The PDK used here is ASAP7 with modified .lib files: the timing, capacitance and power values were changed, while the .lef, .gds and wire RC files are unchanged. All results below are for the modified .lib, and differ from what the original PDK gives.

`src/rtl/stopwatch_counter.sv`:
```
// stopwatch_counter: MM:SS BCD elapsed-time counter (00:00 .. 59:59) driven by
// the gated 1 Hz level from the run/pause stage. A rising edge of pulse_in is
// one tick. WRAP selects wrap-around (with a one-cycle wrap pulse) or
// saturation at 59:59.
// Optional feature macro: STOPWATCH_SEVSEG_EN adds a multiplexed four-digit
// active-low seven-segment driver (seg/an ports and a SCAN_BITS scan counter).
module stopwatch_counter #(
  parameter int WRAP      = 1,
  parameter int SCAN_BITS = 16
) (
  input  logic       clk,
  input  logic       rst,
  input  logic       pulse_in,
  input  logic       clear,
  output logic [3:0] sec_ones,
  output logic [2:0] sec_tens,
  output logic [3:0] min_ones,
  output logic [2:0] min_tens,
  output logic       wrap,
  output logic       at_max
`ifdef STOPWATCH_SEVSEG_EN
  ,
  output logic [6:0] seg,
  output logic [3:0] an
`endif
);

  logic       pulse_q;
  logic       tick;
  logic [3:0] so_q, so_d;
  logic [2:0] st_q, st_d;
  logic [3:0] mo_q, mo_d;
  logic [2:0] mt_q, mt_d;
  logic       wrap_q, wrap_d;

  assign tick   = pulse_in & ~pulse_q;
  assign at_max = (mt_q == 3'd5) && (mo_q == 4'd9) && (st_q == 3'd5) && (so_q == 4'd9);

  // Next-state: clear beats tick; BCD ripple with wrap or saturate at 59:59.
  always_comb begin
    so_d   = so_q;
    st_d   = st_q;
    mo_d   = mo_q;
    mt_d   = mt_q;
    wrap_d = 1'b0;
    if (clear) begin
      so_d = 4'd0;
      st_d = 3'd0;
      mo_d = 4'd0;
      mt_d = 3'd0;
    end else if (tick) begin
      if (at_max) begin
        // Saturating build simply keeps 59:59 and drops the tick.
        if (WRAP != 0) begin
          so_d   = 4'd0;
          st_d   = 3'd0;
          mo_d   = 4'd0;
          mt_d   = 3'd0;
          wrap_d = 1'b1;
        end
      end else if (so_q != 4'd9) begin
        so_d = so_q + 4'd1;
      end else begin
        so_d = 4'd0;
        if (st_q != 3'd5) begin
          st_d = st_q + 3'd1;
        end else begin
          st_d = 3'd0;
          if (mo_q != 4'd9) begin
            mo_d = mo_q + 4'd1;
          end else begin
            // min_tens < 5 here, otherwise at_max would have been taken.
            mo_d = 4'd0;
            mt_d = mt_q + 3'd1;
          end
        end
      end
    end
  end

  // Digit, wrap and edge-detect registers; pulse history updates even during clear.
  always_ff @(posedge clk or negedge rst) begin
    if (!rst) begin
      pulse_q <= 1'b0;
      so_q    <= 4'd0;
      st_q    <= 3'd0;
      mo_q    <= 4'd0;
      mt_q    <= 3'd0;
      wrap_q  <= 1'b0;
    end else begin
      pulse_q <= pulse_in;
      so_q    <= so_d;
      st_q    <= st_d;
      mo_q    <= mo_d;
      mt_q    <= mt_d;
      wrap_q  <= wrap_d;
    end
  end

  assign sec_ones = so_q;
  assign sec_tens = st_q;
  assign min_ones = mo_q;
  assign min_tens = mt_q;
  assign wrap     = wrap_q;

`ifdef STOPWATCH_SEVSEG_EN
  logic [SCAN_BITS-1:0] scan_q;
  logic [3:0]           digit_sel;
  logic [3:0]           an_d;
  logic [6:0]           seg_q;
  logic [3:0]           an_q;

  // Active-low segment pattern, bit order g..a.
  function automatic logic [6:0] seg_decode(input logic [3:0] d);
    case (d)
      4'd0:    seg_decode = 7'b1000000;
      4'd1:    seg_decode = 7'b1111001;
      4'd2:    seg_decode = 7'b0100100;
      4'd3:    seg_decode = 7'b0110000;
      4'd4:    seg_decode = 7'b0011001;
      4'd5:    seg_decode = 7'b0010010;
      4'd6:    seg_decode = 7'b0000010;
      4'd7:    seg_decode = 7'b1111000;
      4'd8:    seg_decode = 7'b0000000;
      4'd9:    seg_decode = 7'b0010000;
      default: seg_decode = 7'b1111111;
    endcase
  endfunction

  // Digit select from the top two scan-counter bits.
  always_comb begin
    digit_sel = so_q;
    an_d      = 4'b1110;
    case (scan_q[SCAN_BITS-1 -: 2])
      2'b00: begin digit_sel = so_q;         an_d = 4'b1110; end
      2'b01: begin digit_sel = {1'b0, st_q}; an_d = 4'b1101; end
      2'b10: begin digit_sel = mo_q;         an_d = 4'b1011; end
      default: begin digit_sel = {1'b0, mt_q}; an_d = 4'b0111; end
    endcase
  end

  // Free-running scan counter and registered display outputs; clear has no effect here.
  always_ff @(posedge clk or negedge rst) begin
    if (!rst) begin
      scan_q <= '0;
      seg_q  <= 7'b1000000;
      an_q   <= 4'b1110;
    end else begin
      scan_q <= scan_q + 1'b1;
      seg_q  <= seg_decode(digit_sel);
      an_q   <= an_d;
    end
  end

  assign seg = seg_q;
  assign an  = an_q;
`endif

endmodule

```
`config.mk`:
```
export PLATFORM = asap7
export DESIGN_NAME = stopwatch_counter
export DESIGN_NICKNAME = d
export VERILOG_FILES = /design/src/rtl/stopwatch_counter.sv
export SDC_FILE = /design/constraint.sdc
export NUM_CORES = 1
export LEC_CHECK = 0
export ABC_AREA = 1
export BUFFER_PORTS_ARGS = -buffer_cell BUFx2_ASAP7_75t_R
export CORE_MARGIN = 1
export CORE_UTILIZATION = 35
export CORNER = TC
export CTS_BUF_LIST = BUFx2_ASAP7_75t_R
export DETAILED_ROUTE_END_ITERATION = 16
export PLACE_DENSITY = 0.67
export SLEW_MARGIN = 25
export SYNTH_ARGS = -nofsm -noshare
export SYNTH_HDL_FRONTEND = slang
export SYNTH_SLANG_ARGS = --single-unit
export TC_NLDM_LIB_FILES = /design/modified/asap7sc7p5t_AO_RVT_TT_nldm_211120.lib /design/modified/asap7sc7p5t_INVBUF_RVT_TT_nldm_220122.lib /design/modified/asap7sc7p5t_OA_RVT_TT_nldm_211120.lib /design/modified/asap7sc7p5t_SIMPLE_RVT_TT_nldm_211120.lib /design/modified/asap7sc7p5t_SEQ_RVT_TT_nldm_220123.lib
export TNS_END_PERCENT = 30
```
`constraint.sdc`:
```
# times in ps, capacitances in fF
create_clock -name clk -period 230 [get_ports clk]
set_input_delay 46 -clock clk [delete_from_list [all_inputs] [get_ports clk]]
set_output_delay 46 -clock clk [all_outputs]
set_load 10 [all_outputs]
```
`asap7_excerpts/config.mk`:
```
# Some lines of asap7/config.mk
# The design's config.mk overrides what is set with ?=.
export DONT_USE_CELLS          = *x1p*_ASAP7* *xp*_ASAP7*
export DONT_USE_CELLS          += SDF* ICG*
export IO_PLACER_H             ?= M4
export IO_PLACER_V             ?= M5
export PLACE_DENSITY ?= 0.60
export MIN_ROUTING_LAYER       ?= M2
export MIN_CLK_ROUTING_LAYER   ?= M4
export MAX_ROUTING_LAYER       ?= M7
```
`asap7_excerpts/tech.lef`:
```
# Some lines of asap7/lef/asap7_tech_1x_201209.lef
LAYER M1
  TYPE ROUTING ;
  DIRECTION VERTICAL ;
  PITCH 0.036 ;
  WIDTH 0.018 ;
END M1
LAYER M2
  TYPE ROUTING ;
  DIRECTION HORIZONTAL ;
  WIDTH 0.018 ;
  PITCH 0.045 0.036 ;
END M2
LAYER M3
  TYPE ROUTING ;
  DIRECTION VERTICAL ;
  PITCH 0.036 ;
  WIDTH 0.018 ;
END M3
LAYER M4
  TYPE ROUTING ;
  DIRECTION HORIZONTAL ;
  PITCH 0.048 ;
  WIDTH 0.024 ;
END M4
LAYER M5
  TYPE ROUTING ;
  DIRECTION VERTICAL ;
  PITCH 0.048 ;
  WIDTH 0.024 ;
END M5
LAYER M6
  TYPE ROUTING ;
  DIRECTION HORIZONTAL ;
  PITCH 0.064 ;
  WIDTH 0.032 ;
END M6
LAYER M7
  TYPE ROUTING ;
  DIRECTION VERTICAL ;
  PITCH 0.064 ;
  WIDTH 0.032 ;
  TYPE ROUTING ;
  DIRECTION VERTICAL ;
END M7
# Some lines of asap7/lef/asap7sc7p5t_28_R_1x_220121a.lef
SITE asap7sc7p5t
  CLASS CORE ;
  SIZE 0.054 BY 0.270 ;
END asap7sc7p5t
```
`asap7_excerpts/setRC.tcl`:
```
# Some lines of asap7/setRC.tcl
# kohm/um and fF/um, for estimates until the routed wires are extracted.
set_layer_rc -layer M2 -resistance 4.62311E-02 -capacitance 1.84542E-01
set_layer_rc -layer M3 -resistance 3.63251E-02 -capacitance 1.53955E-01
set_layer_rc -layer M4 -resistance 2.03083E-02 -capacitance 1.89434E-01
set_layer_rc -layer M5 -resistance 1.93005E-02 -capacitance 1.71593E-01
set_layer_rc -layer M6 -resistance 1.18619E-02 -capacitance 1.76146E-01
set_layer_rc -layer M7 -resistance 1.25311E-02 -capacitance 1.47030E-01
set_wire_rc -signal -resistance 3.23151E-02 -capacitance 1.73323E-01
set_wire_rc -clock -resistance 5.13971E-02 -capacitance 1.44549E-01
```
`asap7_excerpts/modified/cells.lib`:
```
/* Modified .lib (not the original ASAP7 values) */
/* An excerpt, not the whole library; the values are the modified ones that the flow read. Cells:
   for some kinds of gate, the type with the most total area after synthesis. Some cells of the
   worst setup path after synthesis are included. Delay tables are given for some arcs of that path,
   cut to the rows and columns near its slews and loads. Further tables are examples, with their
   first few index points only. Units and nominal conditions, the same in each file, are given once.
   Everything else is left out. */
/* /design/modified/asap7sc7p5t_AO_RVT_TT_nldm_211120.lib (modified) */
library (asap7sc7p5t_AO_RVT_TT_nldm_211120) {
  delay_model : table_lookup;
  capacitive_load_unit (1,ff);
  leakage_power_unit : "1pW";
  time_unit : "1ps";
  voltage_unit : "1V";
  nom_voltage : 0.7;
  lu_table_template (delay_template_7x7_x1) {
    variable_1 : input_net_transition;
    variable_2 : total_output_net_capacitance;
  }
  cell (AO21x1_ASAP7_75t_R) {
    area : 0.08748;
    leakage_power () {
      value : 76.4398;
    }
    pin (Y) {
      direction : output;
      function : "(A1 * A2) + (B)";
      timing () {
        related_pin : "A1";
        timing_sense : positive_unate;
        timing_type : combinational;
        cell_rise (delay_template_7x7_x1) {
          index_1 ("5, 10, 20");
          index_2 ("0.72, 1.44, 2.88");
          values ( \
            "20.1942, 24.1578, 31.3601", \
            "21.536, 25.4977, 32.6934", \
            "24.0008, 27.9667, 35.177" \
          );
        }
      }
    }
    pin (A1) {
      direction : input;
      capacitance : 0.611627;
    }
    pin (A2) {
      direction : input;
      capacitance : 0.627022;
    }
    pin (B) {
      direction : input;
      capacitance : 0.627811;
    }
  }
}
/* /design/modified/asap7sc7p5t_INVBUF_RVT_TT_nldm_220122.lib (modified) */
library (asap7sc7p5t_INVBUF_RVT_TT_nldm_211120) {
  lu_table_template (delay_template_7x7_x1) {
    variable_1 : input_net_transition;
    variable_2 : total_output_net_capacitance;
  }
  cell (INVx1_ASAP7_75t_R) {
    area : 0.04374;
    leakage_power () {
      value : 36.3227;
    }
    pin (Y) {
      direction : output;
      function : "!A";
    }
    pin (A) {
      direction : input;
      capacitance : 0.743914;
    }
  }
  cell (INVx3_ASAP7_75t_R) {
    area : 0.0729;
    pin (Y) {
      direction : output;
      function : "!A";
      timing () {
        related_pin : "A";
        timing_sense : negative_unate;
        timing_type : combinational;
        cell_rise (delay_template_7x7_x1) {
          index_1 ("20, 40, 80");
          index_2 ("11.52, 23.04, 46.08");
          values ( \
            "27.4006, 44.3271, 78.11", \
            "35.8543, 52.8707, 86.351", \
            "49.0027, 69.5524, 103.358" \
          );
        }
      }
    }
    pin (A) {
      direction : input;
      capacitance : 2.12023;
    }
  }
}
/* /design/modified/asap7sc7p5t_OA_RVT_TT_nldm_211120.lib (modified) */
library (asap7sc7p5t_OA_RVT_TT_nldm_211120) {
  lu_table_template (delay_template_7x7_x1) {
    variable_1 : input_net_transition;
    variable_2 : total_output_net_capacitance;
  }
  power_lut_template (power_template_7x7_x1) {
    variable_1 : input_transition_time;
    variable_2 : total_output_net_capacitance;
  }
  cell (OAI21x1_ASAP7_75t_R) {
    area : 0.11664;
    leakage_power () {
      value : 109.266;
    }
    pin (Y) {
      direction : output;
      function : "(!A1 * !A2) + (!B)";
      timing () {
        related_pin : "A1";
        timing_sense : negative_unate;
        timing_type : combinational;
        cell_rise (delay_template_7x7_x1) {
          index_1 ("5, 10");
          index_2 ("0.72, 1.44");
          values ( \
            "9.19512, 11.7314", \
            "10.5453, 13.107" \
          );
        }
      }
      internal_power () {
        related_pin : "B";
        when : "(!A1 * A2)";
        rise_power (power_template_7x7_x1) {
          index_1 ("5, 10, 20");
          index_2 ("0.72, 1.44");
          values ( \
            "0.42842, 0.433022", \
            "0.415941, 0.424275", \
            "0.410518, 0.412954" \
          );
        }
      }
    }
    pin (A1) {
      direction : input;
      capacitance : 1.19027;
    }
    pin (A2) {
      direction : input;
      capacitance : 1.01917;
    }
    pin (B) {
      direction : input;
      capacitance : 1.33824;
    }
  }
}
/* /design/modified/asap7sc7p5t_SIMPLE_RVT_TT_nldm_211120.lib (modified) */
library (asap7sc7p5t_SIMPLE_RVT_TT_nldm_211120) {
  lu_table_template (delay_template_7x7_x1) {
    variable_1 : input_net_transition;
    variable_2 : total_output_net_capacitance;
  }
  power_lut_template (power_template_7x7_x1) {
    variable_1 : input_transition_time;
    variable_2 : total_output_net_capacitance;
  }
  cell (AND3x1_ASAP7_75t_R) {
    area : 0.08748;
    leakage_power () {
      value : 89.6764;
    }
    pin (Y) {
      direction : output;
      function : "(A * B * C)";
    }
    pin (A) {
      direction : input;
      capacitance : 0.57796;
    }
    pin (B) {
      direction : input;
      capacitance : 0.541955;
    }
    pin (C) {
      direction : input;
      capacitance : 0.541244;
    }
  }
  cell (AND4x1_ASAP7_75t_R) {
    area : 0.10206;
    pin (Y) {
      direction : output;
      function : "(A * B * C * D)";
      timing () {
        related_pin : "A";
        timing_sense : positive_unate;
        timing_type : combinational;
        cell_rise (delay_template_7x7_x1) {
          index_1 ("20, 40");
          index_2 ("5.76, 11.52");
          values ( \
            "43.9058, 62.8815", \
            "48.2511, 67.251" \
          );
        }
      }
    }
    pin (A) {
      direction : input;
      capacitance : 0.582728;
    }
    pin (B) {
      direction : input;
      capacitance : 0.541471;
    }
    pin (C) {
      direction : input;
      capacitance : 0.538318;
    }
    pin (D) {
      direction : input;
      capacitance : 0.556423;
    }
  }
  cell (NAND2x1_ASAP7_75t_R) {
    area : 0.08748;
    leakage_power () {
      value : 46.5301;
    }
    pin (Y) {
      direction : output;
      function : "(!A) + (!B)";
      timing () {
        related_pin : "B";
        timing_sense : negative_unate;
        timing_type : combinational;
        cell_fall (delay_template_7x7_x1) {
          index_1 ("40, 80, 160");
          index_2 ("1.44, 2.88, 5.76");
          values ( \
            "12.5054, 17.1437, 24.2385", \
            "15.827, 22.2151, 31.8578", \
            "19.6992, 28.4642, 41.6679" \
          );
        }
      }
      internal_power () {
        related_pin : "B";
        rise_power (power_template_7x7_x1) {
          index_1 ("5, 10");
          index_2 ("0.72, 1.44, 2.88");
          values ( \
            "0.252064, 0.26209, 0.270212", \
            "0.242147, 0.250003, 0.25909" \
          );
        }
      }
    }
    pin (A) {
      direction : input;
      capacitance : 1.25753;
    }
    pin (B) {
      direction : input;
      capacitance : 1.25772;
    }
  }
  cell (NOR2x1_ASAP7_75t_R) {
    area : 0.08748;
    leakage_power () {
      value : 73.8565;
    }
    pin (Y) {
      direction : output;
      function : "(!A * !B)";
      timing () {
        related_pin : "A";
        timing_sense : negative_unate;
        timing_type : combinational;
        cell_rise (delay_template_7x7_x1) {
          index_1 ("20, 40");
          index_2 ("0.72, 1.44, 2.88");
          values ( \
            "15.3639, 19.0341, 25.5493", \
            "19.077, 23.4981, 31.18" \
          );
        }
      }
    }
    pin (A) {
      direction : input;
      capacitance : 1.02139;
    }
    pin (B) {
      direction : input;
      capacitance : 1.03752;
    }
  }
  cell (OR3x1_ASAP7_75t_R) {
    area : 0.08748;
    leakage_power () {
      value : 68.1627;
    }
    pin (Y) {
      direction : output;
      function : "(A) + (B) + (C)";
      timing () {
        related_pin : "A";
        timing_sense : positive_unate;
        timing_type : combinational;
        cell_rise (delay_template_7x7_x1) {
          index_1 ("5, 10, 20");
          index_2 ("0.72, 1.44");
          values ( \
            "9.57938, 11.7828", \
            "10.7859, 12.9851", \
            "12.8559, 15.0605" \
          );
        }
      }
    }
    pin (A) {
      direction : input;
      capacitance : 0.768962;
    }
    pin (B) {
      direction : input;
      capacitance : 0.718981;
    }
    pin (C) {
      direction : input;
      capacitance : 0.719352;
    }
  }
  cell (TIEHIx1_ASAP7_75t_R) {
    area : 0.04374;
    leakage_power () {
      value : 0.666393;
    }
    pin (H) {
      direction : output;
      function : "1";
    }
  }
  cell (XOR2x2_ASAP7_75t_R) {
    area : 0.16038;
    leakage_power () {
      value : 181.864;
    }
    pin (Y) {
      direction : output;
      function : "(A * !B) + (!A * B)";
      timing () {
        related_pin : "A";
        timing_sense : positive_unate;
        timing_type : combinational;
        when : "!B";
        cell_rise (delay_template_7x7_x1) {
          index_1 ("5, 10, 20");
          index_2 ("1.44, 2.88, 5.76");
          values ( \
            "21.7255, 25.41, 31.7247", \
            "22.8632, 26.5452, 32.8598", \
            "24.9727, 28.6376, 34.9302" \
          );
        }
      }
    }
    pin (A) {
      direction : input;
      capacitance : 1.01292;
    }
    pin (B) {
      direction : input;
      capacitance : 1.06923;
    }
  }
}
/* /design/modified/asap7sc7p5t_SEQ_RVT_TT_nldm_220123.lib (modified) */
library (asap7sc7p5t_SEQ_RVT_TT_nldm_220123) {
  lu_table_template (delay_template_7x7) {
    variable_1 : input_net_transition;
    variable_2 : total_output_net_capacitance;
  }
  power_lut_template (passive_power_template_7x1) {
    variable_1 : input_transition_time;
  }
  cell (DFFASRHQNx1_ASAP7_75t_R) {
    area : 0.37908;
    leakage_power () {
      value : 187.561;
    }
    pin (QN) {
      direction : output;
      function : "IQN";
      timing () {
        related_pin : "CLK";
        timing_sense : non_unate;
        timing_type : rising_edge;
        cell_fall (delay_template_7x7) {
          index_1 ("5, 10, 20");
          index_2 ("1.44, 2.88, 5.76, 11.52");
          values ( \
            "58.7143, 67.8883, 81.4518, 103.283", \
            "60.4565, 69.6349, 83.1982, 105.034", \
            "63.8491, 73.0293, 86.5951, 108.433" \
          );
        }
      }
    }
    pin (CLK) {
      direction : input;
      capacitance : 0.523076;
      internal_power () {
        when : "(!D * !RESETN * !SETN * !QN)";
        rise_power (passive_power_template_7x1) {
          index_1 ("5, 10, 20");
          values ( \
            "0.349788, 0.345981, 0.339589" \
          );
        }
      }
    }
    pin (D) {
      direction : input;
      capacitance : 0.634697;
    }
    pin (RESETN) {
      direction : input;
      capacitance : 0.835963;
    }
    pin (SETN) {
      direction : input;
      capacitance : 1.21978;
    }
    ff (IQN,IQNN) {
      clear : "!SETN";
      clocked_on : "CLK";
      next_state : "!D";
      preset : "!RESETN";
    }
  }
}
```
(results with the modified .lib)
# Use of the excerpt's cells after synthesis
[synth_cell_usage]
columns = ["cell", "n", "total_area_um2"]
rows = [
  ["DFFASRHQNx1", 16, 6.065],
  ["OAI21x1", 12, 1.400],
  ["NAND2x1", 14, 1.225],
  ["NOR2x1", 7, 0.612],
  ["INVx1", 12, 0.525],
  ["OR3x1", 6, 0.525],
  ["AND3x1", 5, 0.437],
  ["AO21x1", 5, 0.437],
  ["XOR2x2", 2, 0.321],
  ["AND4x1", 2, 0.204],
  ["INVx3", 2, 0.146],
  ["TIEHIx1", 1, 0.044],
  ["types not in the excerpt (18)", 28, 2.989],
  ["total", 112, 14.930],
]

# Worst setup path after synthesis, arc by arc
# Ideal clock, no wire load.
[synth_path_start]
path_type = "register -> output"
launch_clock_arrival_ps = 0.0
[synth_arcs]
columns = ["cell", "pins", "edge_in_out", "input_transition_ps", "load_cap_fF", "cell_delay_ps"]
rows = [
  ["DFFASRHQNx1", "CLK->QN", "rise->fall", 0.0, 5.36, 77.8],
  ["INVx3", "A->Y", "fall->rise", 54.4, 12.48, 42.1],
  ["NAND2x1", "B->Y", "rise->fall", 52.9, 2.80, 18.5],
  ["NOR2x1", "A->Y", "fall->rise", 22.3, 2.34, 23.7],
  ["AND4x1", "A->Y", "rise->rise", 30.5, 10.00, 60.2],
]
[synth_capture]
arrival_time_ps = 222.3
required_ps = 184.0
setup_slack_ps = -38.3

(results with the modified .lib)
==> impl_summary.md <==
Clocking
TritonCTS built the clock tree. Clock-pin slew was measured on the worst setup and hold paths at roughly 24 ps. After clock tree synthesis, the flow added hold-fix buffers numbering 0. The H-tree level count is 1. The clock net in this run drives a total of 16 sinks. The number of CTS-inserted buffers is 3. The clock tree root buffer cell is BUFx2. The clock latency reported for the late side of the worst-skew pair is 36 ps. The maximum clock insertion buffer count is 2.

Layout
At the end of the flow, the number of nets in the layout was between 150 and 200. Across the whole layout, storage elements account for 6.07 um2. The multi-input combinational cells in the finished layout cover a total of between 7 and 8 um2.

The filler cells instantiated in the layout total 226. The number of antenna cells inserted is 0. The area growth from synthesis to layout is 38.9%. Of the cells placed in the final design, the portion with a size suffix greater than 1 is 0.421.

Global routing
Entering global routing, the biggest net connects 17 pins. The first-pass GRT wire length is slightly above 500 um. The combined global-route utilization of all metal layers is 0.0575. The via count of the first global-routing pass is approximately 1.2k. The leftover overflow at the end of global routing is 0.

Yosys
The top-area cell type share of the netlist area is 0.406. The synthesized area is 14.9 um2. The total of flip-flops plus latches after synthesis is 16. The post-synthesis instance total is 112. The count of different cell masters after synthesis is 30. The cell type with the largest total area after synthesis is DFFASRHQNx1.

After synthesis, the cell types taking the most area are DFFASRHQNx1 41%, OAI21x1 9.4%, NAND2x1 8.2%. After synthesis, the mean cell area works out to 0.133 um2. The warning count from the yosys run is 1. The proportion of synthesized chip area in sequential cells is 0.406.

STA
The shortest clock period the worst path allows after layout is 251 ps. The number of hold violations in the final report was 0. Setup violations remaining at the end of the flow were counted as 1. The normalized max-slew margin is 0.797. The share of the clock period used by the worst path is 1.09. Final hold analysis gives a worst-case slack of 6.21 ps. Setup repair after global routing could not meet its margin everywhere. The transition time at the pin with the least slew margin is 64.9 ps. The clock tree skew after final layout is 2.91 ps. The slack of the critical path is -21.4 ps.

The max-slew violation total from the final report is 0. For the final routed database, the setup TNS stands at -21.4 ps. Static timing analysis puts the maximum clock frequency at ~4000 MHz.

Worst setup path
In this run the register-to-register setup slack is 12 ps. The kind of start point of the critical path is a flip-flop. The critical path arrival is a little over 200 ps. By startpoint and endpoint, the worst setup path is classified as flip-flop to primary output. The kind of end point of the critical path is a primary output. The cell depth of the worst flop-to-flop path is 7.

Data on the critical path is required at its endpoint by between 150 and 200 ps. The worst reg2reg path startpoint is sec_tens[0]. The destination of the worst register-to-register timing path is sec_tens[1]. Along the worst path, the maximum fanout reaches 3.

Run
The total of max-cap violations is 0.

Die
The floorplan step set the die width to 8.53 um. The die footprint is 72.8 um2. The total area inside the core boundary comes to 40.2 um2. After floorplanning, the core was divided into 23 placement rows.

20 I/O pins were placed. The initial core utilization is 0.371. In this run the vertical extent of the chip is 8.53 um.

Power
The sequential share of power is 0.418. The analysis attributes to cell leakage a power of 12.6 nW. Of the total power, the share spent switching nets is 0.412.

The internal power contribution is ~0.00011 W. Of the total power, combinational logic draws 0.345. The power spent charging and discharging nets is 0.0000766 W. After layout, the design draws a total of 0.000186 W. The power per cell area is 8970 nW/um2.

VDD sags by at most 3.21 mV. The clock group share of total power is 0.237.

Routing
Detailed routing inserted a total of 1,160 vias. The uppermost signal routing layer after detailed routing is M5. Dividing the detail-routed via count by the number of cells gives 5.35. The detailed-route wire length is 303 um. The wire length per cell is 1.40 um. The wire length on M2 is 115 um. For this run, the detailed router's first-pass iteration total came to 3. The DRC violation count after routing is 0.

Wire segments on M3 add up to about 160 um in the final route. The first-iteration detailed-routing DRC count is 11. The routed length on M4 is 21 um.

The post-route antenna net violation count is 0.

Place
Detailed placement finished with a half-perimeter wire length of 236 um. Routability-driven placement finished with a final weighted congestion of 0.495. The count of input and output buffers is 19.

Run status
The checks that failed: negative setup slack. The flow ran to the end, but the final reports show violations.

Worst hold path
The min-delay analysis places its worst path in the category input port to asynchronous set/reset pin.
## power by group through the flow
stage	Clock [W]	Sequential, W	Combinational (W)
floorplan	0	0.0000815	0.0000457
global placement	0	0.0000797	0.0000621
detailed placement	0	0.0000796	0.0000627
CTS	0.0000449	0.0000776	0.0000630
global route	0.0000471	0.0000780	0.0000668
finish	0.0000441	0.0000777	0.0000642
## worst max-delay path, stage by stage, from the launching register on
cell and delay (ps):
DFFASRHQNx1 71, INVx2 23, NAND3x1 12, INVx1 14, AND4x2 30, BUFx6f 18
## what timing repair did
action / CTS / global route
setup endpoints to repair: 2 / 3
pin swaps: 3 / 3
setup buffers: 3 / 4
gates resized for setup: 3 / 2
## through the flow
step                instance area, um2  cells  setup WS, ps  utilization
finish                            20.7    217         -21.4        0.515
global route                      20.7    217         -28.4        0.515
CTS                               20.4    213         -24.4        0.506
detailed placement                19.8    206          9.39        0.491
global placement                  19.8    206          10.6        0.491
floorplan                         15.8    127         -17.8            -
## layer usage
metal  up-vias  track usage
M3          39        0.122
M5           0       0.0192
M6           0            0
M7           -            0
M1         468            -
M2         640        0.119
M4          13       0.0189
## Yosys cell counts (all sizes together)
master / number
AND4: 2
XOR2: 2
OR4: 3
NOR2: 8
AND2: 5
INV: 20
OR5: 1
XNOR2: 1
AND3: 6
NAND3: 1
OAI22: 1
OAI21: 12
AND5: 1
DFFASRHQN: 16
AO21: 7
TIEHI: 1
OA21: 1
NAND2: 15
OR3: 6
AOI21: 1
OR2: 2
## placed cells by master (no fill, tap or decap), types with 2 or more instances in the layout
master        n
AO21x1        5
OR4x1         2
BUFx2        20
INVx3         2
XOR2x2        2
AND3x1        5
NAND2x1      13
OR3x1         6
TIEHIx1      16
NOR2x1        6
AO21x2        2
INVx1        12
NAND2x2       2
INVx2         6
AND2x2        4
DFFASRHQNx1  16
OAI21x1      12
NOR2x2        2
BUFx3        22
## cells by family after synthesis
family          after synthesis  synth area share
xor+xnor                      3            0.0322
simple gates                 50             0.327
compound gates               22             0.161
other cells                   1           0.00293
buf+inv                      20            0.0703
flops                        16             0.406
## sequential cells by signal, indices dropped and copies added (netlist names)
register,count
sec_tens,3
min_ones,4
sec_ones,4
wrap,1
pulse_q,1
min_tens,3
## worst max path at each step
stage | from | end | slack (ps)
final | min_tens[2] | at_max | -21
after global routing | min_tens[2] | at_max | -28
after detailed placement | sec_tens[0] | at_max | 9
after floorplan | min_ones[0] | at_max | -18
after global placement | sec_tens[0] | at_max | 11
after CTS | min_ones[0] | at_max | -24
## final cells by class
cell class                 instances  share of cell area
clock inverter                     1             0.00211
tap                               46              0.0647
timing repair buffer              40               0.160
clock buffer                       3              0.0105
inverter                          20              0.0513
tie                               16              0.0338
multi-input combinational         75               0.385
sequential                        16               0.293
Power figures use the tool's default switching activity.
